==> src/rtl/lsu_mem_stage.sv <==
// lsu_mem_stage: RV32 load/store MEM stage driving a req/gnt/rvalid data-memory port.
// Optional: define LSU_MISALIGN_TRAP_EN to trap misaligned accesses instead of aligning them.
module lsu_mem_stage #(
  parameter int unsigned DATA_WIDTH = 32
) (
  input  logic                    clk,
  input  logic                    rst_n,
  input  logic                    MEM_RD_mem_i,
  input  logic                    MEM_WR_mem_i,
  input  logic [3:0]              MEM_mem_op_i,
  input  logic [31:0]             MEM_alu_result_i,
  input  logic [DATA_WIDTH-1:0]   MEM_rs2_data_i,
  input  logic [4:0]              MEM_rd_add_i,
  input  logic                    MEM_regwrite_i,
  output logic                    dmem_req_o,
  output logic                    dmem_we_o,
  output logic [DATA_WIDTH/8-1:0] dmem_be_o,
  output logic [31:0]             dmem_addr_o,
  output logic [DATA_WIDTH-1:0]   dmem_wdata_o,
  input  logic                    dmem_gnt_i,
  input  logic                    dmem_rvalid_i,
  input  logic [DATA_WIDTH-1:0]   dmem_rdata_i,
  output logic                    MEM_stall_o,
  output logic [DATA_WIDTH-1:0]   MEM_wb_data_o,
  output logic [4:0]              MEM_rd_add_o,
  output logic                    MEM_regwrite_o,
  output logic                    MEM_misaligned_o
);
  localparam int unsigned AW  = 32;
  localparam int unsigned BEW = DATA_WIDTH / 8;
  localparam int unsigned RW  = 5;

  typedef enum logic [1:0] {S_IDLE = 2'd0, S_REQ = 2'd1, S_WAIT = 2'd2} state_t;

  state_t                r_state, w_state_nxt;
  logic [AW-1:0]         r_addr;
  logic                  r_we;
  logic [BEW-1:0]        r_be;
  logic [DATA_WIDTH-1:0] r_wdata;
  logic [RW-1:0]         r_rd;
  logic [2:0]            r_op;
  logic                  r_regwrite;

  logic                  w_is_mem, w_is_store, w_access;
  logic [1:0]            w_size;
  logic [AW-1:0]         w_addr;
  logic [BEW-1:0]        w_be;
  logic [DATA_WIDTH-1:0] w_wdata, w_load;
  logic [7:0]            w_byte;
  logic [15:0]           w_half;
  logic [DATA_WIDTH-1:0] w_wb_data;
  logic [RW-1:0]         w_wb_rd;
  logic                  w_wb_we;
  logic                  w_unused;

  assign w_unused   = MEM_mem_op_i[3];
  assign w_is_mem   = MEM_RD_mem_i | MEM_WR_mem_i;
  assign w_is_store = MEM_WR_mem_i;
  assign w_size     = MEM_mem_op_i[1:0];

`ifdef LSU_MISALIGN_TRAP_EN
  logic w_misalign;
  assign w_misalign = ((w_size == 2'b01) && MEM_alu_result_i[0]) ||
                      (w_size[1] && (MEM_alu_result_i[1:0] != 2'b00));
  assign w_access   = w_is_mem & ~w_misalign;
  assign w_addr     = MEM_alu_result_i;
`else
  // Misaligned halves/words are silently pulled down to their natural alignment.
  assign w_access = w_is_mem;
  assign w_addr   = {MEM_alu_result_i[AW-1:2],
                     MEM_alu_result_i[1] & ~w_size[1],
                     MEM_alu_result_i[0] & (w_size == 2'b00)};
`endif

  // Store lane mask and lane-replicated write data
  always_comb begin
    w_be    = '1;
    w_wdata = MEM_rs2_data_i;
    case (w_size)
      2'b00: begin
        w_be    = BEW'(1) << w_addr[1:0];
        w_wdata = {4{MEM_rs2_data_i[7:0]}};
      end
      2'b01: begin
        w_be    = w_addr[1] ? BEW'(4'b1100) : BEW'(4'b0011);
        w_wdata = {2{MEM_rs2_data_i[15:0]}};
      end
      default: ;
    endcase
  end

  // Load lane select and extension, keyed on the latched address/op
  always_comb begin
    w_byte = dmem_rdata_i[7:0];
    case (r_addr[1:0])
      2'd1:    w_byte = dmem_rdata_i[15:8];
      2'd2:    w_byte = dmem_rdata_i[23:16];
      2'd3:    w_byte = dmem_rdata_i[31:24];
      default: ;
    endcase
    w_half = r_addr[1] ? dmem_rdata_i[31:16] : dmem_rdata_i[15:0];
    case (r_op)
      3'b000:  w_load = {{24{w_byte[7]}}, w_byte};
      3'b001:  w_load = {{16{w_half[15]}}, w_half};
      3'b100:  w_load = {24'h0, w_byte};
      3'b101:  w_load = {16'h0, w_half};
      default: w_load = dmem_rdata_i;
    endcase
  end

  always_ff @(posedge clk or negedge rst_n) begin
    if (!rst_n) r_state <= S_IDLE;
    else        r_state <= w_state_nxt;
  end

  always_comb begin
    w_state_nxt = r_state;
    case (r_state)
      S_IDLE:  if (w_access) w_state_nxt = dmem_gnt_i ? S_WAIT : S_REQ;
      S_REQ:   if (dmem_gnt_i) w_state_nxt = S_WAIT;
      S_WAIT:  if (dmem_rvalid_i) w_state_nxt = S_IDLE;
      default: w_state_nxt = S_IDLE;
    endcase
  end

  // Memory channel, stall and next MEM/WB payload
  always_comb begin
    dmem_req_o   = 1'b0;
    dmem_we_o    = 1'b0;
    dmem_be_o    = '0;
    dmem_addr_o  = '0;
    dmem_wdata_o = '0;
    MEM_stall_o  = 1'b0;
    w_wb_data    = '0;
    w_wb_rd      = '0;
    w_wb_we      = 1'b0;
    case (r_state)
      S_IDLE: begin
        if (w_access) begin
          dmem_req_o   = 1'b1;
          dmem_we_o    = w_is_store;
          dmem_be_o    = w_be;
          dmem_addr_o  = {w_addr[AW-1:2], 2'b00};
          dmem_wdata_o = w_wdata;
          MEM_stall_o  = 1'b1;
        end else if (!w_is_mem) begin
          w_wb_data = MEM_alu_result_i;
          w_wb_rd   = MEM_rd_add_i;
          w_wb_we   = MEM_regwrite_i;
        end
      end
      S_REQ: begin
        dmem_req_o   = 1'b1;
        dmem_we_o    = r_we;
        dmem_be_o    = r_be;
        dmem_addr_o  = {r_addr[AW-1:2], 2'b00};
        dmem_wdata_o = r_wdata;
        MEM_stall_o  = 1'b1;
      end
      S_WAIT: begin
        MEM_stall_o = ~dmem_rvalid_i;
        if (dmem_rvalid_i && !r_we) begin
          w_wb_data = w_load;
          w_wb_rd   = r_rd;
          w_wb_we   = r_regwrite;
        end
      end
      default: ;
    endcase
    if (!rst_n) begin
      dmem_req_o  = 1'b0;
      MEM_stall_o = 1'b0;
    end
  end

  always_ff @(posedge clk or negedge rst_n) begin
    if (!rst_n) begin
      r_addr     <= '0;
      r_we       <= 1'b0;
      r_be       <= '0;
      r_wdata    <= '0;
      r_rd       <= '0;
      r_op       <= '0;
      r_regwrite <= 1'b0;
    end else if (r_state == S_IDLE && w_access) begin
      r_addr     <= w_addr;
      r_we       <= w_is_store;
      r_be       <= w_be;
      r_wdata    <= w_wdata;
      r_rd       <= MEM_rd_add_i;
      r_op       <= MEM_mem_op_i[2:0];
      r_regwrite <= MEM_regwrite_i;
    end
  end

  always_ff @(posedge clk or negedge rst_n) begin
    if (!rst_n) begin
      MEM_wb_data_o  <= '0;
      MEM_rd_add_o   <= '0;
      MEM_regwrite_o <= 1'b0;
    end else begin
      MEM_wb_data_o  <= w_wb_data;
      MEM_rd_add_o   <= w_wb_rd;
      MEM_regwrite_o <= w_wb_we;
    end
  end

`ifdef LSU_MISALIGN_TRAP_EN
  always_ff @(posedge clk or negedge rst_n) begin
    if (!rst_n) MEM_misaligned_o <= 1'b0;
    else        MEM_misaligned_o <= (r_state == S_IDLE) && w_is_mem && w_misalign;
  end
`else
  assign MEM_misaligned_o = 1'b0;
`endif

endmodule
==> config.mk <==
export PLATFORM = ihp-sg13g2
export DESIGN_NAME = lsu_mem_stage
export DESIGN_NICKNAME = d
export VERILOG_FILES = /design/src/rtl/lsu_mem_stage.sv
export SDC_FILE = /design/constraint.sdc
export NUM_CORES = 1
export LEC_CHECK = 0
export ABC_CLOCK_PERIOD_IN_PS = 1600
export BUFFER_PORTS_ARGS = -buffer_cell sg13g2_buf_2
export CELL_PAD_IN_SITES_DETAIL_PLACEMENT = 0
export CELL_PAD_IN_SITES_GLOBAL_PLACEMENT = 1
export CORE_MARGIN = 25
export CORE_UTILIZATION = 44
export CTS_CLUSTER_DIAMETER = 40
export DETAILED_ROUTE_END_ITERATION = 12
export PLACE_DENSITY = 0.95
export SLEW_MARGIN = 5
export SYNTH_ARGS = -nofsm -noshare
export SYNTH_HDL_FRONTEND = slang
export SYNTH_SLANG_ARGS = --single-unit
==> constraint.sdc <==
create_clock -name clk -period 1.6 [get_ports clk]
set_input_delay 0.24 -clock clk [delete_from_list [all_inputs] [get_ports clk]]
set_output_delay 0.24 -clock clk [all_outputs]
set_load 0.02 [all_outputs]
==> ihp-sg13g2_excerpts/config.mk <==
# Excerpt of ihp-sg13g2/config.mk
# A value set with ?= is a default, which the design's own settings replace.
export DONT_USE_CELLS += \
sg13g2_lgcp_1 \
sg13g2_sighold \
sg13g2_slgcp_1 \
sg13g2_dfrbp_2
export CORE_MARGIN ?= 17.5
export PLACE_DENSITY ?= 0.65
export MIN_ROUTING_LAYER    ?= Metal2
export MAX_ROUTING_LAYER    ?= Metal5
==> ihp-sg13g2_excerpts/tech.lef <==
# Excerpt of ihp-sg13g2/lef/sg13g2_tech.lef
LAYER Metal2
  TYPE ROUTING ;
  DIRECTION VERTICAL ;
  PITCH 0.48 ;
  WIDTH 0.20 ;
END Metal2
LAYER Metal3
  TYPE ROUTING ;
  DIRECTION HORIZONTAL ;
  PITCH 0.42 ;
  WIDTH 0.20 ;
END Metal3
LAYER Metal4
  TYPE ROUTING ;
  DIRECTION VERTICAL ;
  PITCH 0.48 ;
  WIDTH 0.20 ;
END Metal4
LAYER Metal5
  TYPE ROUTING ;
  DIRECTION HORIZONTAL ;
  PITCH 0.42 ;
  WIDTH 0.20 ;
END Metal5
# Excerpt of ihp-sg13g2/lef/sg13g2_stdcell.lef
SITE CoreSite
  CLASS CORE ;
  SIZE 0.48 BY 3.78 ;
END CoreSite
==> ihp-sg13g2_excerpts/setRC.tcl <==
# Excerpt of ihp-sg13g2/setRC.tcl
# kohm/um and pF/um, for estimates until the routed wires are extracted.
set_layer_rc -layer Metal2 -resistance 2.53519E-03 -capacitance 1.69121E-04
set_layer_rc -layer Metal3 -resistance 1.54329E-03 -capacitance 1.82832E-04
set_layer_rc -layer Metal4 -resistance 6.31424E-04 -capacitance 1.66454E-04
set_layer_rc -layer Metal5 -resistance 6.84051E-04 -capacitance 8.57431E-05
set_wire_rc -signal -resistance 2.07259E-03 -capacitance 1.73072E-04
set_wire_rc -clock -resistance 2.48603E-03 -capacitance 1.44812E-04
==> ihp-sg13g2_excerpts/cells.lib <==
/* Parts of the Liberty data used for synthesis and timing (excerpt, values as in the source). It
   holds, for a selection of cell families, the type with the most total area after synthesis of run
   1. Some cells of the worst setup path after synthesis of run 1 are included. Some of that path's
   arcs have their delay table, with only the index points near the path's slews and loads. Where
   several tables fit an arc's edges, the slowest sets its delay; tables that set no delay on this
   path are left out. The other tables are samples, cut to their first index points. Everything else
   is left out. */
/* ihp-sg13g2/lib/sg13g2_stdcell_typ_1p20V_25C.lib */
library (sg13g2_stdcell_typ_1p20V_25C) {
  delay_model : table_lookup;
  capacitive_load_unit (1,pf);
  leakage_power_unit : "1pW";
  time_unit : "1ns";
  voltage_unit : "1V";
  nom_temperature : 25;
  nom_voltage : 1.2;
  operating_conditions (sg13g2_stdcell_typ_1p20V_25C) {
    process : 1;
    temperature : 25;
    voltage : 1.2;
  }
  power_lut_template (POWER_7x7ds1) {
    variable_1 : input_transition_time;
    variable_2 : total_output_net_capacitance;
  }
  lu_table_template (TIMING_DELAY_7x7ds1) {
    variable_1 : input_net_transition;
    variable_2 : total_output_net_capacitance;
  }
  power_lut_template (passive_POWER_7x1ds1) {
    variable_1 : input_transition_time;
  }
  cell (sg13g2_a22oi_1) {
    area : 10.8486;
    cell_leakage_power : 138.865;
    pin (Y) {
      direction : "output";
      function : "!((A1*A2)+(B1*B2))";
    }
    pin (A1) {
      direction : "input";
      capacitance : 0.00310361;
    }
    pin (A2) {
      direction : "input";
      capacitance : 0.00309569;
    }
    pin (B1) {
      direction : "input";
      capacitance : 0.00303787;
    }
    pin (B2) {
      direction : "input";
      capacitance : 0.00301539;
    }
  }
  cell (sg13g2_buf_1) {
    area : 7.2576;
    pin (X) {
      direction : "output";
      function : "A";
      timing () {
        related_pin : "A";
        timing_sense : positive_unate;
        timing_type : combinational;
        cell_fall (TIMING_DELAY_7x7ds1) {
          index_1 ("0.0186, 0.0966, 0.174");
          index_2 ("0.001, 0.0234");
          values ( \
            "0.0526983, 0.107891", \
            "0.0854813, 0.142136", \
            "0.105421, 0.163464" \
          );
        }
      }
    }
    pin (A) {
      direction : "input";
      capacitance : 0.00226339;
    }
  }
  cell (sg13g2_buf_2) {
    area : 9.072;
    pin (X) {
      direction : "output";
      function : "A";
      timing () {
        related_pin : "A";
        timing_sense : positive_unate;
        timing_type : combinational;
        cell_rise (TIMING_DELAY_7x7ds1) {
          index_1 ("0.0186, 0.0966");
          index_2 ("0.001, 0.0468");
          values ( \
            "0.0560683, 0.126202", \
            "0.0935084, 0.164723" \
          );
        }
      }
    }
    pin (A) {
      direction : "input";
      capacitance : 0.00261926;
    }
  }
  cell (sg13g2_dfrbpq_1) {
    area : 48.9888;
    cell_leakage_power : 510.516;
    pin (Q) {
      direction : "output";
      function : "IQ";
    }
    pin (CLK) {
      direction : "input";
      capacitance : 0.00276968;
      internal_power () {
        rise_power (passive_POWER_7x1ds1) {
          index_1 ("0.0186, 0.0966, 0.174");
          values ( \
            "0.0110468, 0.0106605, 0.0106869" \
          );
        }
      }
    }
    pin (D) {
      direction : "input";
      capacitance : 0.00141962;
    }
    pin (RESET_B) {
      direction : "input";
      capacitance : 0.00508666;
    }
    ff (IQ,IQN) {
      clear : "RESET_B'";
      clocked_on : "CLK";
      next_state : "D";
    }
  }
  cell (sg13g2_mux2_1) {
    area : 18.144;
    cell_leakage_power : 246.339;
    pin (X) {
      direction : "output";
      function : "(!S*A0)+(S*A1)";
      timing () {
        related_pin : "S";
        timing_sense : negative_unate;
        timing_type : combinational;
        when : "(A0 * !A1)";
        cell_fall (TIMING_DELAY_7x7ds1) {
          index_1 ("0.0966, 0.174");
          index_2 ("0.001, 0.0234, 0.039");
          values ( \
            "0.171992, 0.237997, 0.274246", \
            "0.193266, 0.259153, 0.295551" \
          );
        }
      }
      internal_power () {
        related_pin : "S";
        rise_power (POWER_7x7ds1) {
          index_1 ("0.0186, 0.0966");
          index_2 ("0.001, 0.0234, 0.039");
          values ( \
            "0.00907677, 0.00945737, 0.00948487", \
            "0.00898543, 0.00934673, 0.00940513" \
          );
        }
      }
    }
    pin (A0) {
      direction : "input";
      capacitance : 0.00278055;
    }
    pin (A1) {
      direction : "input";
      capacitance : 0.00288461;
    }
    pin (S) {
      direction : "input";
      capacitance : 0.00505031;
    }
  }
  cell (sg13g2_nand2_1) {
    area : 7.2576;
    pin (Y) {
      direction : "output";
      function : "!(A*B)";
      timing () {
        related_pin : "B";
        timing_sense : negative_unate;
        timing_type : combinational;
        cell_rise (TIMING_DELAY_7x7ds1) {
          index_1 ("0.0186, 0.0966, 0.174");
          index_2 ("0.001, 0.0234");
          values ( \
            "0.0264791, 0.090237", \
            "0.0522366, 0.133473", \
            "0.0659379, 0.1681" \
          );
        }
      }
    }
    pin (A) {
      direction : "input";
      capacitance : 0.00288593;
    }
    pin (B) {
      direction : "input";
      capacitance : 0.00297812;
    }
  }
  cell (sg13g2_nor2_1) {
    area : 7.2576;
    pin (Y) {
      direction : "output";
      function : "!(A+B)";
      timing () {
        related_pin : "A";
        timing_sense : negative_unate;
        timing_type : combinational;
        cell_rise (TIMING_DELAY_7x7ds1) {
          index_1 ("0.0186, 0.0966");
          index_2 ("0.001, 0.0234");
          values ( \
            "0.0419479, 0.172917", \
            "0.0656106, 0.20404" \
          );
        }
      }
    }
    pin (A) {
      direction : "input";
      capacitance : 0.00304068;
    }
    pin (B) {
      direction : "input";
      capacitance : 0.00291906;
    }
  }
  cell (sg13g2_o21ai_1) {
    area : 9.072;
    pin (Y) {
      direction : "output";
      function : "!((A1+A2)*B1)";
      timing () {
        related_pin : "B1";
        timing_sense : negative_unate;
        timing_type : combinational;
        when : "(!A1 * A2)";
        cell_fall (TIMING_DELAY_7x7ds1) {
          index_1 ("0.0186, 0.0966");
          index_2 ("0.001, 0.0234");
          values ( \
            "0.0305325, 0.125421", \
            "0.0513187, 0.164905" \
          );
        }
      }
    }
    pin (A1) {
      direction : "input";
      capacitance : 0.00337155;
    }
    pin (A2) {
      direction : "input";
      capacitance : 0.0033406;
    }
    pin (B1) {
      direction : "input";
      capacitance : 0.00320963;
    }
  }
}
[Word level (Yosys, flattened, before mapping)]
Cells that the tools add are included.
Storage, ports and cells
  flip-flop bits (word level): 118
  input bits: 112
  output and inout port bits: 110
  word-level logic and storage cells: 69
Operators by class
  equality and inequality tests: 12
  shift-type cells: 1
  multiplexer cells: 33
  bitwise logic cells: 5
  reduce and logical (&&, ||, !) cells: 7
Operator list (number)
  $pmux W32 S2: 4
  $mux W32: 4
  $pmux W32 S4: 1
  $pmux W8 S3: 1
  $mux W16: 1
  $pmux W4 S2: 2
  $mux W5: 2
  $pmux W5 S2: 1
  $mux W2: 4
  $mux W4: 2
  $eq A2 B1 Y1 const B: 3
  $eq A2 B2 Y1 const B: 3
  $eq A3 B3 Y1 const B: 2
  $mux W1: 6
  $ne A2 B2 Y1 const B: 3
  $pmux W1 S2: 3
  $pmux W2 S3: 1
  $logic_not A2 Y1: 2
  $shl A1 B2 Y4 const A: 1
  $eq A3 B1 Y1 const B: 1
  $logic_not A3 Y1: 1
  $pmux W1 S3: 1
  $reduce_and A3 Y1: 1
  $and A1 B1 Y1: 2
  other kinds (4): 6

[Logic depth before layout (Yosys ltp)]
Gate-level depths: netlist of run 1.
  word-level depth: 6
  mapped depth: 8
  gate-level depth less buffers: 4

[Worst setup path after synthesis of run 1]
OpenSTA, ideal clock, no wires.
  path kind: input to output
  start: input port MEM_mem_op_i[1]
  end: output port dmem_wdata_o[10]
  arrival time: 0.850 ns
  data required time: 1.360 ns
  slack: 0.510 ns
  stages: 6
  path buffers: 2
  cells stage by stage: buf_1 nor2_1 buf_2 mux2_1 nand2_1 o21ai_1
Between the ends
  cells in the longest elaborated chain, start to end: 4
  elaborated cells between the ends (all ways): 5
  classes of those cells: eq/ne (1); mux (3); reduce/logical (1)
Ends and longest elaborated chain
  from (decl): line 10  | input logic [3:0] MEM_mem_op_i,
  $eq A2 B1 Y1 / $logic_not A2 Y1 (equally long branches): line 79  | case (w_size)
  $pmux W32 S2 (*): line 79
  $mux W32 (*): line 139  | if (w_access) begin
  $pmux W32 S2 (*): line 137  | case (r_state)
  to (decl): line 19  | output logic [DATA_WIDTH-1:0] dmem_wdata_o,
Mark *: on every way between the ends. The rest lies on a longest branch, timed or not.

[Final worst setup path of run 1]
  start: register r_state[1]
  end: output port dmem_wdata_o[7]
Between the ends
  cells in the longest elaborated chain, start to end: 2
  elaborated cells between the ends (all ways): 3
  classes of those cells: eq/ne (1); mux (1); reduce/logical (1)
Ends and longest elaborated chain
  from (decl): line 35  | state_t r_state, w_state_nxt;
  from (signal assigned): line 113  | else r_state <= w_state_nxt;
  $eq A2 B1 Y1 / $logic_not A2 Y1 (equally long branches): line 137
  $pmux W32 S2 (*): line 137
Marks and branches as above.

[Cells and area after synthesis of run 1, for the excerpt's cell types]
Cells by type
  dfrbpq_1: number 118, total area 5780.7 µm²
  mux2_1: number 75, total area 1360.8 µm²
  a22oi_1: number 68, total area 737.7 µm²
  nand2_1: number 68, total area 493.5 µm²
  o21ai_1: number 50, total area 453.6 µm²
  buf_2: number 22, total area 199.6 µm²
  buf_1: number 18, total area 130.6 µm²
  nor2_1: number 4, total area 29.0 µm²
  types not in the excerpt (22): number 198, total area 1865.2 µm²
  total: number 621, total area 11050.8 µm²

[Worst setup path after synthesis of run 1, arc by arc]
OpenSTA, ideal clock, no wires.
Launch
  path kind: input to output
  arrival at the input port: 0.2400 ns
Arc by arc
  buf_1: arc A to X, transitions fall to fall, input slew 0.0000 ns, fanout 4, output load 0.0107 pF, arc delay 0.0686 ns, output arrival 0.3086 ns
  nor2_1: arc A to Y, transitions fall to rise, input slew 0.0422 ns, fanout 1, output load 0.0027 pF, arc delay 0.0590 ns, output arrival 0.3676 ns
  buf_2: arc A to X, transitions rise to rise, input slew 0.0432 ns, fanout 9, output load 0.0434 pF, arc delay 0.1330 ns, output arrival 0.5006 ns
  mux2_1: arc S to X, transitions rise to fall, input slew 0.0976 ns, fanout 1, output load 0.0029 pF, arc delay 0.1778 ns, output arrival 0.6784 ns
  nand2_1: arc B to Y, transitions fall to rise, input slew 0.0344 ns, fanout 2, output load 0.0066 pF, arc delay 0.0485 ns, output arrival 0.7269 ns
  o21ai_1: arc B1 to Y, transitions rise to fall, input slew 0.0438 ns, fanout 1, output load 0.0200 pF, arc delay 0.1228 ns, output arrival 0.8498 ns
At the end point
  arrival time: 0.8498 ns
  data required time: 1.3600 ns
  slack: 0.5102 ns

==> impl_metrics.ini, run 1 <==
[run_status]
status = finished, violations left
failed_checks = fanout limit

[global_route]
grt_start_max_net_pins = 17
antenna_found_initial = 0
first_global_vias = 5744
grt-ovfl-total = 0
track_usage_pct = 8.92
grt_pass1_wl_mm = 42.7

[setup_path]
cp_common_cell = buf_8
critPathLaunchType = flip-flop
critPathArrivalTime_ns = 1.35
crit_family = buffers and inverters
crit_slowest_cell = nor2b_2
endpoint = dmem_wdata_o[7]
timing.rr.start = r_state[0]
cp.depth = 8
worst-r2r-setup-slack_ns = 0.31
r2r_end = MEM_wb_data_o[28]
crit_path_start = r_state[1]
path_cells = nor2_2 -> nor2b_2 -> buf_2 -> buf_8 -> buf_8 -> a22oi_1 -> inv_1 -> buf_8
path_buf_inv = 5
rr_worst_depth = 7
cp-end-kind = primary output
cp_data_required_time_ns = 1.36
critical_path_class = reg -> out
crit_path_max_incr_delay_ns = 0.20
critPathMaxFanout = 8

[floorplan]
io_pins = 222
core_area_um2 = 24500
rows = 41
die_h_um = 208
die_x_um = 208
taps = 0
initial_core_util_pct = 45.2
fp.dieArea_um2 = 43500

[route]
vias = 5707
wl_per_cell_um = 32.0
vias_per_cell = 5.95
wl_mm = 30.7
ant_nets = 0
drt_iter0_markers = 346
firstDrtPassIters = 5
drc = 0

[clock_network]
cts_sinks = 118
clock-root-buffer = buf_8
cts_tree = done
cts_inserted_buffers = 49
clkLatencyLatePin_ns = 0.37
clockBufferDepth = 3
clk_pin_slew_ns = 0.02
htreeDepth = 5

[hold_path]
worstHoldPathType = in -> reg

[pwr]
power.total_mw = 12.0
ir_worst_vdd_mv = 14.5
power.leakage_nw = 707
p_per_area_nw_per_um2 = 766

[flow_run]
drv_cap = 0

[sta]
final-max-slew-violation-count = 0
setup_violations = 0
clock_skew_ns = 0.00878
worstMarginPinSlew_ns = 0.372
rsz0062_at_grt = yes
fin_hold_ws_ns = 0.0595
fin_crit_sh_pct = 99.6
hold_viol_final = 0
fmax_mhz = 627
slew_headroom_pct = 85.2
period_needed_ns = 1.59
drv_fanout = 1

[place]
dp_hpwl_mm = 23.6
port_buffers = 217
place_area_um2 = 13200
gp_congestion = 0.586

[finish]
fin_util_pct = 63.8
layout.nets = 1063
fin_area_um2 = 15600
antenna_cells = 0
syn2layout_area_growth_pct = 41.3
layout-drive-gt1-share_pct = 35.0

[synthesis]
syn_inst = 621
syn_avg_cell_area_um2 = 17.8
ys_ff_latch = 118
synth.distinct_cells = 30
ys.warnings.count = 1
synth_area_um2 = 11100
yosysSeqAreaShare_pct = 52.3
per-layer routing:
metal   GRT usage, %  routed length, µm
Metal5             0                  3
Metal4         0.287               1000
Metal3          14.8              14200
Metal2          21.3              15600
worst min-delay path by stage:
| stage | from | to | slack (ns) | cells after the start |
|---|---|---|---|---|
| after detailed placement | r_wdata[8] | r_wdata[8] | 0.30 | 2 |
| after floorplan | r_wdata[19] | r_wdata[19] | 0.28 | 2 |
| after global routing | MEM_regwrite_i | MEM_regwrite_o | 0.03 | 3 |
| after CTS | MEM_regwrite_i | MEM_regwrite_o | 0.03 | 3 |
| final | MEM_rd_add_i[0] | MEM_rd_add_o[0] | 0.06 | 3 |
| after global placement | r_wdata[23] | r_wdata[23] | 0.29 | 2 |
state kept, by name (all words and copies together), names as in the netlist:
signal          flops
MEM_rd_add_o        5
MEM_regwrite_o      1
MEM_wb_data_o      32
r_addr             32
r_be                4
r_op                3
r_rd                5
r_regwrite          1
r_state             2
r_wdata            32
r_we                1
where the power goes:
| group | switching, mW | internal [mW] |
|---|---|---|
| Clock | 1.17 | 2.98 |
| Combinational | 1.31 | 1.30 |
| Sequential | 0.240 | 4.98 |
synth_stat cells:
master    number  area (µm²)
nor3_2         3        49.0
and3_1         1        12.7
nor2_1         4        29.0
inv_2          1        7.26
nor2b_1        5        45.4
buf_2         22         200
nand2b_1       7        63.5
a22oi_1       68         738
o21ai_1       50         454
buf_8          6         142
mux2_1        75        1360
nand2_1       68         494
nand3b_1       1        12.7
nor2_2         2        21.8
inv_1         65         354
buf_1         18         131
nand3_1       24         218
a21oi_1       16         145
a21oi_2        1        14.5
and2_1        10        90.7
tielo          1        7.26
nor4_2         1        21.8
and3_2         1        12.7
or2_1          1        9.07
nand4_1        2        21.8
nor3_1         9        81.6
buf_4          7         102
dfrbpq_1     118        5780
a21o_1        33         419
nand2b_2       1        14.5
cell families after synthesis:
group,Yosys count,share of synthesized area [%]
compound gates,168,16.0
simple gates,140,10.8
buf+inv,119,8.46
flops,118,52.3
mux,75,12.3
other cells,1,0.0657
through the flow:
stage	setup WS (ns)	setup TNS, ns	cells
finish	0.00629	0	959
global route	-0.0893	-1.78	959
CTS	-0.00105	-0.00105	940
detailed placement	0.152	0	872
global placement	0.191	0	872
floorplan	0.510	0	623
worst min-delay path, stage by stage:
cell and delay [ns]:
buf_2 0.06, a22oi_1 0.06, inv_1 0.03
cell type report:
type | instances | area [µm²]
Timing Repair Buffer | 330 | 3460
Fill cell | 1159 | 8850
Clock inverter | 10 | 54.4
Tie cell | 3 | 21.8
Sequential cell | 118 | 5780
Clock buffer | 49 | 1500
Inverter | 66 | 363
Multi-Input combinational cell | 383 | 4430
what timing repair did:
item	in CTS	in global routing
endpoints found under the hold margin	1	0
hold buffers	1	0
setup buffers	8	19
gates resized for setup	20	68
endpoints found under the setup margin	67	61
cloned	0	0
pin swaps	1	17
layout by cell type, fill, tap and decap left out, types with 33 or more instances in the layout:
| master | n |
|---|---|
| nand2_1 | 55 |
| mux2_1 | 75 |
| buf_1 | 77 |
| dfrbpq_1 | 116 |
| a21o_1 | 33 |
| inv_1 | 74 |
| buf_8 | 63 |
| o21ai_1 | 50 |
| buf_2 | 214 |
| a22oi_1 | 68 |
(Power assumes the default switching activity.)
==> inputs of run 2 (changes only) <==
--- a/config.mk
+++ b/config.mk
@@ -7,12 +7,14 @@
 export LEC_CHECK = 0
 export ABC_CLOCK_PERIOD_IN_PS = 1600
 export BUFFER_PORTS_ARGS = -buffer_cell sg13g2_buf_2
+export CAP_MARGIN = 20
 export CELL_PAD_IN_SITES_DETAIL_PLACEMENT = 0
 export CELL_PAD_IN_SITES_GLOBAL_PLACEMENT = 1
 export CORE_MARGIN = 25
 export CORE_UTILIZATION = 44
 export CTS_CLUSTER_DIAMETER = 40
 export DETAILED_ROUTE_END_ITERATION = 12
+export MAX_ROUTING_LAYER = Metal4
 export PLACE_DENSITY = 0.95
 export SLEW_MARGIN = 5
 export SYNTH_ARGS = -nofsm -noshare
==> run 2 against run 1 <==
The run still ends with fanout limit unresolved. Core utilization about the same. First-iteration DRC count up 3.8%. Clock-buffer cell count unchanged. Sequential power hardly changed. Final area is essentially flat. Register-to-register slack barely moved. Final cell count stayed put. Largest cell class unchanged.
==> impl_metrics.ini, run 2 (same netlist as run 1, synthesis figures left out) <==
[route]
wl_metal4_um = 945
vias_per_cell = 5.95
ant_nets = 0
drt_iter0_markers = 359
wl_metal3_mm = 14.1
wl_per_cell_um = 32.0
drt-metal2-wl_mm = 15.6
drc = 0
firstDrtPassIters = 4
vias = 5704
wl_mm = 30.7

[sta]
timing.setup.tns_ns = 0
final-max-slew-violation-count = 0
fin_crit_sh_pct = 99.7
period_needed_ns = 1.60
worstMarginPinSlew_ns = 0.379
setup_ws_ns = 0.00456
setup_violations = 0
clock_skew_ns = 0.00866
slew_headroom_pct = 84.9
drv_fanout = 1
fmax_mhz = 627
hold_viol_final = 0
rsz0062_at_grt = yes

[flow_run]
drv_cap = 0

[setup_path]
crit_path_max_incr_delay_ns = 0.20
cp-end-kind = primary output
crit_path_start = r_state[0]
crit_slowest_cell = nor2b_2
critPathLaunchType = flip-flop
path_cells = nor2_2 -> nor2b_2 -> buf_2 -> buf_8 -> buf_8 -> a22oi_1 -> inv_1 -> buf_8
cp_common_cell = buf_8
cp_data_required_time_ns = 1.36
critPathMaxFanout = 8
timing.rr.start = r_state[0]
critical_path_class = reg -> out
critPathArrivalTime_ns = 1.36

[finish]
fin_cells = 959
antenna_cells = 0
n_fill_cell = 1160
fin_util_pct = 63.8
layout.nets = 1063
reg_top3 = MEM_wb_data_o (32), r_addr (32), r_wdata (32)
final_cell_mix = buf_2 (213), dfrbpq_1 (116), buf_1 (78)
final_common_cell = buf_2
syn2layout_area_growth_pct = 41.3
layout-drive-gt1-share_pct = 34.9

[pwr]
seqPwrFrac_pct = 43.6
power.leakage_nw = 707
switching_share_pct = 22.7
internal-power_mw = 9.25
ir_worst_vdd_mv = 14.5
power.total_mw = 12.0
power.switching_mw = 2.71
clkPwrFrac_pct = 34.6
p_per_area_nw_per_um2 = 766
share_comb_of_total_power_pct = 21.8

[floorplan]
core_area_um2 = 24500
rows = 41
die_h_um = 208
taps = 0
io_pins = 222
fp.dieArea_um2 = 43500
die_x_um = 208
initial_core_util_pct = 45.2

[run_status]
failed_checks = fanout limit
status = finished, violations left

[place]
gp_congestion = 0.734
place_ws_ns = 0.152
dp_hpwl_mm = 23.6
place_inst = 872
port_buffers = 217

[hold_path]
worstHoldStart = MEM_rd_add_i[4]
worstHoldPathType = in -> reg

[global_route]
track_usage_pct = 12.4
grt_pass1_wl_mm = 42.7
grt_start_max_net_pins = 17
first_global_vias = 5789
antenna_found_initial = 0
grt-ovfl-total = 0

[clock_network]
cts_tree = done
cts_sinks = 118
clock-root-buffer = buf_8
clk_pin_slew_ns = 0.02
clockBufferDepth = 3
clkLatencyLatePin_ns = 0.37
htreeDepth = 5
cts_inserted_buffers = 49
## run 2: layout make-up
type	instances	area, µm²	area share (%)
sequential	118	5780	37.0
multi-input combinational	383	4430	28.4
tie	3	21.8	0.139
timing repair buffer	330	3460	22.2
clock inverter	10	54.4	0.348
clock buffer	49	1500	9.63
inverter	66	363	2.32
## run 2: worst max-delay path: cells and delay by family (launching register included)
kind,cells,cell delay (ns)
flip-flops,1,0.19
AO/OA/AOI/OAI,1,0.08
AND/OR/NAND/NOR,2,0.28
buffers and inverters,5,0.45
## run 2: power by group through the flow
stage	combinational, mW	clock (mW)	sequential (mW)
floorplan	1.39	0	5.21
global placement	2.16	0	5.22
detailed placement	2.18	0	5.24
CTS	2.27	4.17	5.22
global route	2.80	4.34	5.27
finish	2.60	4.14	5.22
## run 2: worst paths after layout
path,endpoint,slack [ns],depth (start not counted)
max,dmem_wdata_o[7],0.005,8
min,MEM_rd_add_o[4],0.06,3
max reg2reg,MEM_wb_data_o[28],0.30,7
min reg2reg,r_wdata[8],0.30,2
max in group asynchronous,r_rd[3],0.94,3
min in group asynchronous,r_state[0],0.13,1
## run 2: per-layer routing
metal | vias up | GRT usage (%) | share of wire (%)
Metal5 | - | - | 0
Metal1 | 2912 | - | -
Metal2 | 2642 | 21.3 | 51
Metal4 | 0 | 0.266 | 3.1
Metal3 | 150 | 14.8 | 46
## run 2: what timing repair did
action	in CTS	in global routing
resized for setup	20	67
setup buffers	8	19
hold buffers	1	0
hold endpoints to repair	1	0
pin swaps	1	17
endpoints found under the setup margin	67	61
gates cloned	0	0
## run 2: metrics by stage
stage / area, µm² / hold slack (ns)
final: 15600 / 0.0621
after global placement: 13200 / 0.293
after floorplan: 11100 / 0.282
after global routing: 15600 / 0.0284
after detailed placement: 13200 / 0.296
after CTS: 14900 / 0.0328
==> inputs of run 3 (changes only) <==
--- a/config.mk
+++ b/config.mk
@@ -6,14 +6,14 @@
 export NUM_CORES = 1
 export LEC_CHECK = 0
 export ABC_CLOCK_PERIOD_IN_PS = 1600
-export BUFFER_PORTS_ARGS = -buffer_cell sg13g2_buf_2
 export CAP_MARGIN = 20
 export CELL_PAD_IN_SITES_DETAIL_PLACEMENT = 0
 export CELL_PAD_IN_SITES_GLOBAL_PLACEMENT = 1
 export CORE_MARGIN = 25
-export CORE_UTILIZATION = 44
+export CORE_UTILIZATION = 53
 export CTS_CLUSTER_DIAMETER = 40
 export DETAILED_ROUTE_END_ITERATION = 12
+export DONT_BUFFER_PORTS = 1
 export MAX_ROUTING_LAYER = Metal4
 export PLACE_DENSITY = 0.95
 export SLEW_MARGIN = 5
==> run 3 against run 2 <==
The flow still finishes with violations (fanout limit). Core utilization increased by 4.3 points. Fmax decreased by 0.28%. Via count decreased by 2.4%. Largest cell class unchanged. Highest routed layer unchanged.
==> impl_metrics.ini, run 3 (same netlist as run 1, synthesis figures left out) <==
[pwr]
p_per_area_nw_per_um2 = 837
ir_worst_vdd_mv = 25.1
power.total_mw = 11.4
power.leakage_nw = 524

[floorplan]
rows = 37
taps = 0
die_x_um = 194
core_area_um2 = 20100
die_h_um = 194
initial_core_util_pct = 55.1
fp.dieArea_um2 = 37800
io_pins = 222

[place]
gp_congestion = 0.773
dp_hpwl_mm = 22.0
place_area_um2 = 11000
port_buffers = 0

[setup_path]
critPathArrivalTime_ns = 1.84
crit_path_start = r_state[1]
worst-r2r-setup-slack_ns = 0.0001
critical_path_class = reg -> reg
critPathLaunchType = flip-flop
cp_data_required_time_ns = 1.84
critPathMaxFanout = 7
r2r_end = MEM_wb_data_o[23]
rr_worst_depth = 7
endpoint = MEM_wb_data_o[23]
timing.rr.start = r_state[1]
cp-end-kind = flip-flop

[global_route]
first_global_vias = 5403
antenna_found_initial = 0
grt_pass1_wl_mm = 43.7
grt_start_max_net_pins = 121
grt-ovfl-total = 0
track_usage_pct = 14.3

[sta]
worstMarginPinSlew_ns = 0.434
rsz0062_at_grt = yes
hold_viol_final = 0
fin_crit_sh_pct = 100
setup_violations = 0
slew_headroom_pct = 82.7
clock_skew_ns = 0.0140
timing.setup.tns_ns = 0
fmax_mhz = 625
period_needed_ns = 1.60
drv_fanout = 1
final-max-slew-violation-count = 0

[route]
wl_per_cell_um = 43.0
wl_metal3_mm = 14.1
firstDrtPassIters = 5
drt_iter0_markers = 556
wl_metal4_mm = 1.89
wl_mm = 32.5
drt-metal2-wl_mm = 16.6
drc = 0
vias_per_cell = 7.36
ant_nets = 0
vias = 5566

[finish]
antenna_cells = 0
reg_top3 = MEM_wb_data_o (32), r_addr (32), r_wdata (32)
layout-drive-gt1-share_pct = 15.5
final_cell_mix = dfrbpq_1 (117), mux2_1 (75), a22oi_1 (68)
layout.nets = 860
syn2layout_area_growth_pct = 23.7
final_common_cell = dfrbpq_1
fin_area_um2 = 13700

[run_status]
failed_checks = fanout limit
status = finished, violations left

[clock_network]
cts_tree = done
clock-root-buffer = buf_8
htreeDepth = 5
cts_inserted_buffers = 49
clockBufferDepth = 3
clk_pin_slew_ns = 0.03
clkLatencyLatePin_ns = 0.37
cts_sinks = 118

[flow_run]
drv_cap = 0

[hold_path]
worstHoldPathType = in -> async
## run 3: cell types whose count changed in the layout (fill, tap and decap cells not counted), sizes merged
cell / before / now
dlygate4sd3: 1 / 54
buf: 378 / 122
## run 3: power breakdown
group	internal [mW]	total [mW]	switching (mW)
combinational	0.810	1.89	1.08
clock	2.98	4.24	1.27
sequential	4.98	5.31	0.333
total	8.77	11.4	2.68
## run 3: worst min path at each step
stage                    startpoint           endpoint  slack, ns  cells after the start
2_1_floorplan           r_wdata[19]        r_wdata[19]       0.28                      2
3_3_place_gp            r_wdata[12]        r_wdata[12]       0.29                      2
3_5_place_dp            r_wdata[14]        r_wdata[14]       0.30                      2
4_1_cts                  dmem_gnt_i         r_state[1]     0.0005                      2
5_1_grt        MEM_alu_result_i[13]  MEM_wb_data_o[13]     -0.005                      2
6_report                      rst_n          r_addr[2]      0.002                      0
## run 3: metrics by stage
step / hold slack, ns / std cells / util [%] / setup WS [ns]
after floorplan: 0.282 / 623 / - / 0.510
after detailed placement: 0.296 / 637 / 54.9 / 0.155
final: 0.00212 / 756 / 68.1 / 0.0000978
after CTS: 0.000538 / 728 / 65.4 / 0.000264
after global placement: 0.293 / 637 / 54.9 / 0.203
after global routing: -0.00486 / 756 / 68.1 / -0.0931
## run 3: what timing repair did
item                                    in CTS  in global routing
resized for setup                           26                 36
pin swaps                                    1                  2
endpoints found under the setup margin      66                 54
hold buffers                                29                 25
hold endpoints to repair                    34                 24
setup buffers                                3                  3
## run 3: routing by layer
metal	vias up	GRT usage, %	part of all wire, %
Metal3	294	16.2	43
Metal4	0	0.275	5.8
Metal5	-	-	0
Metal1	2503	-	-
Metal2	2769	25.9	51
## run 3: layout make-up
class	count	area [µm²]
clock buffers	49	1500
clock inverters	10	54.4
fillers	891	6400
inverters	66	405
multi-input cells	383	4370
flip-flops and latches	118	5780
tie cells	3	21.8
repair buffers	127	1530
## run 3: critical path, stage by stage (launching register included)
cell	delay, ns
dfrbpq_1	0.19
buf_2	0.12
nor4_2	0.16
buf_1	0.22
buf_1	0.22
a22oi_1	0.13
nand2_1	0.05
dlygate4sd3_1	0.39
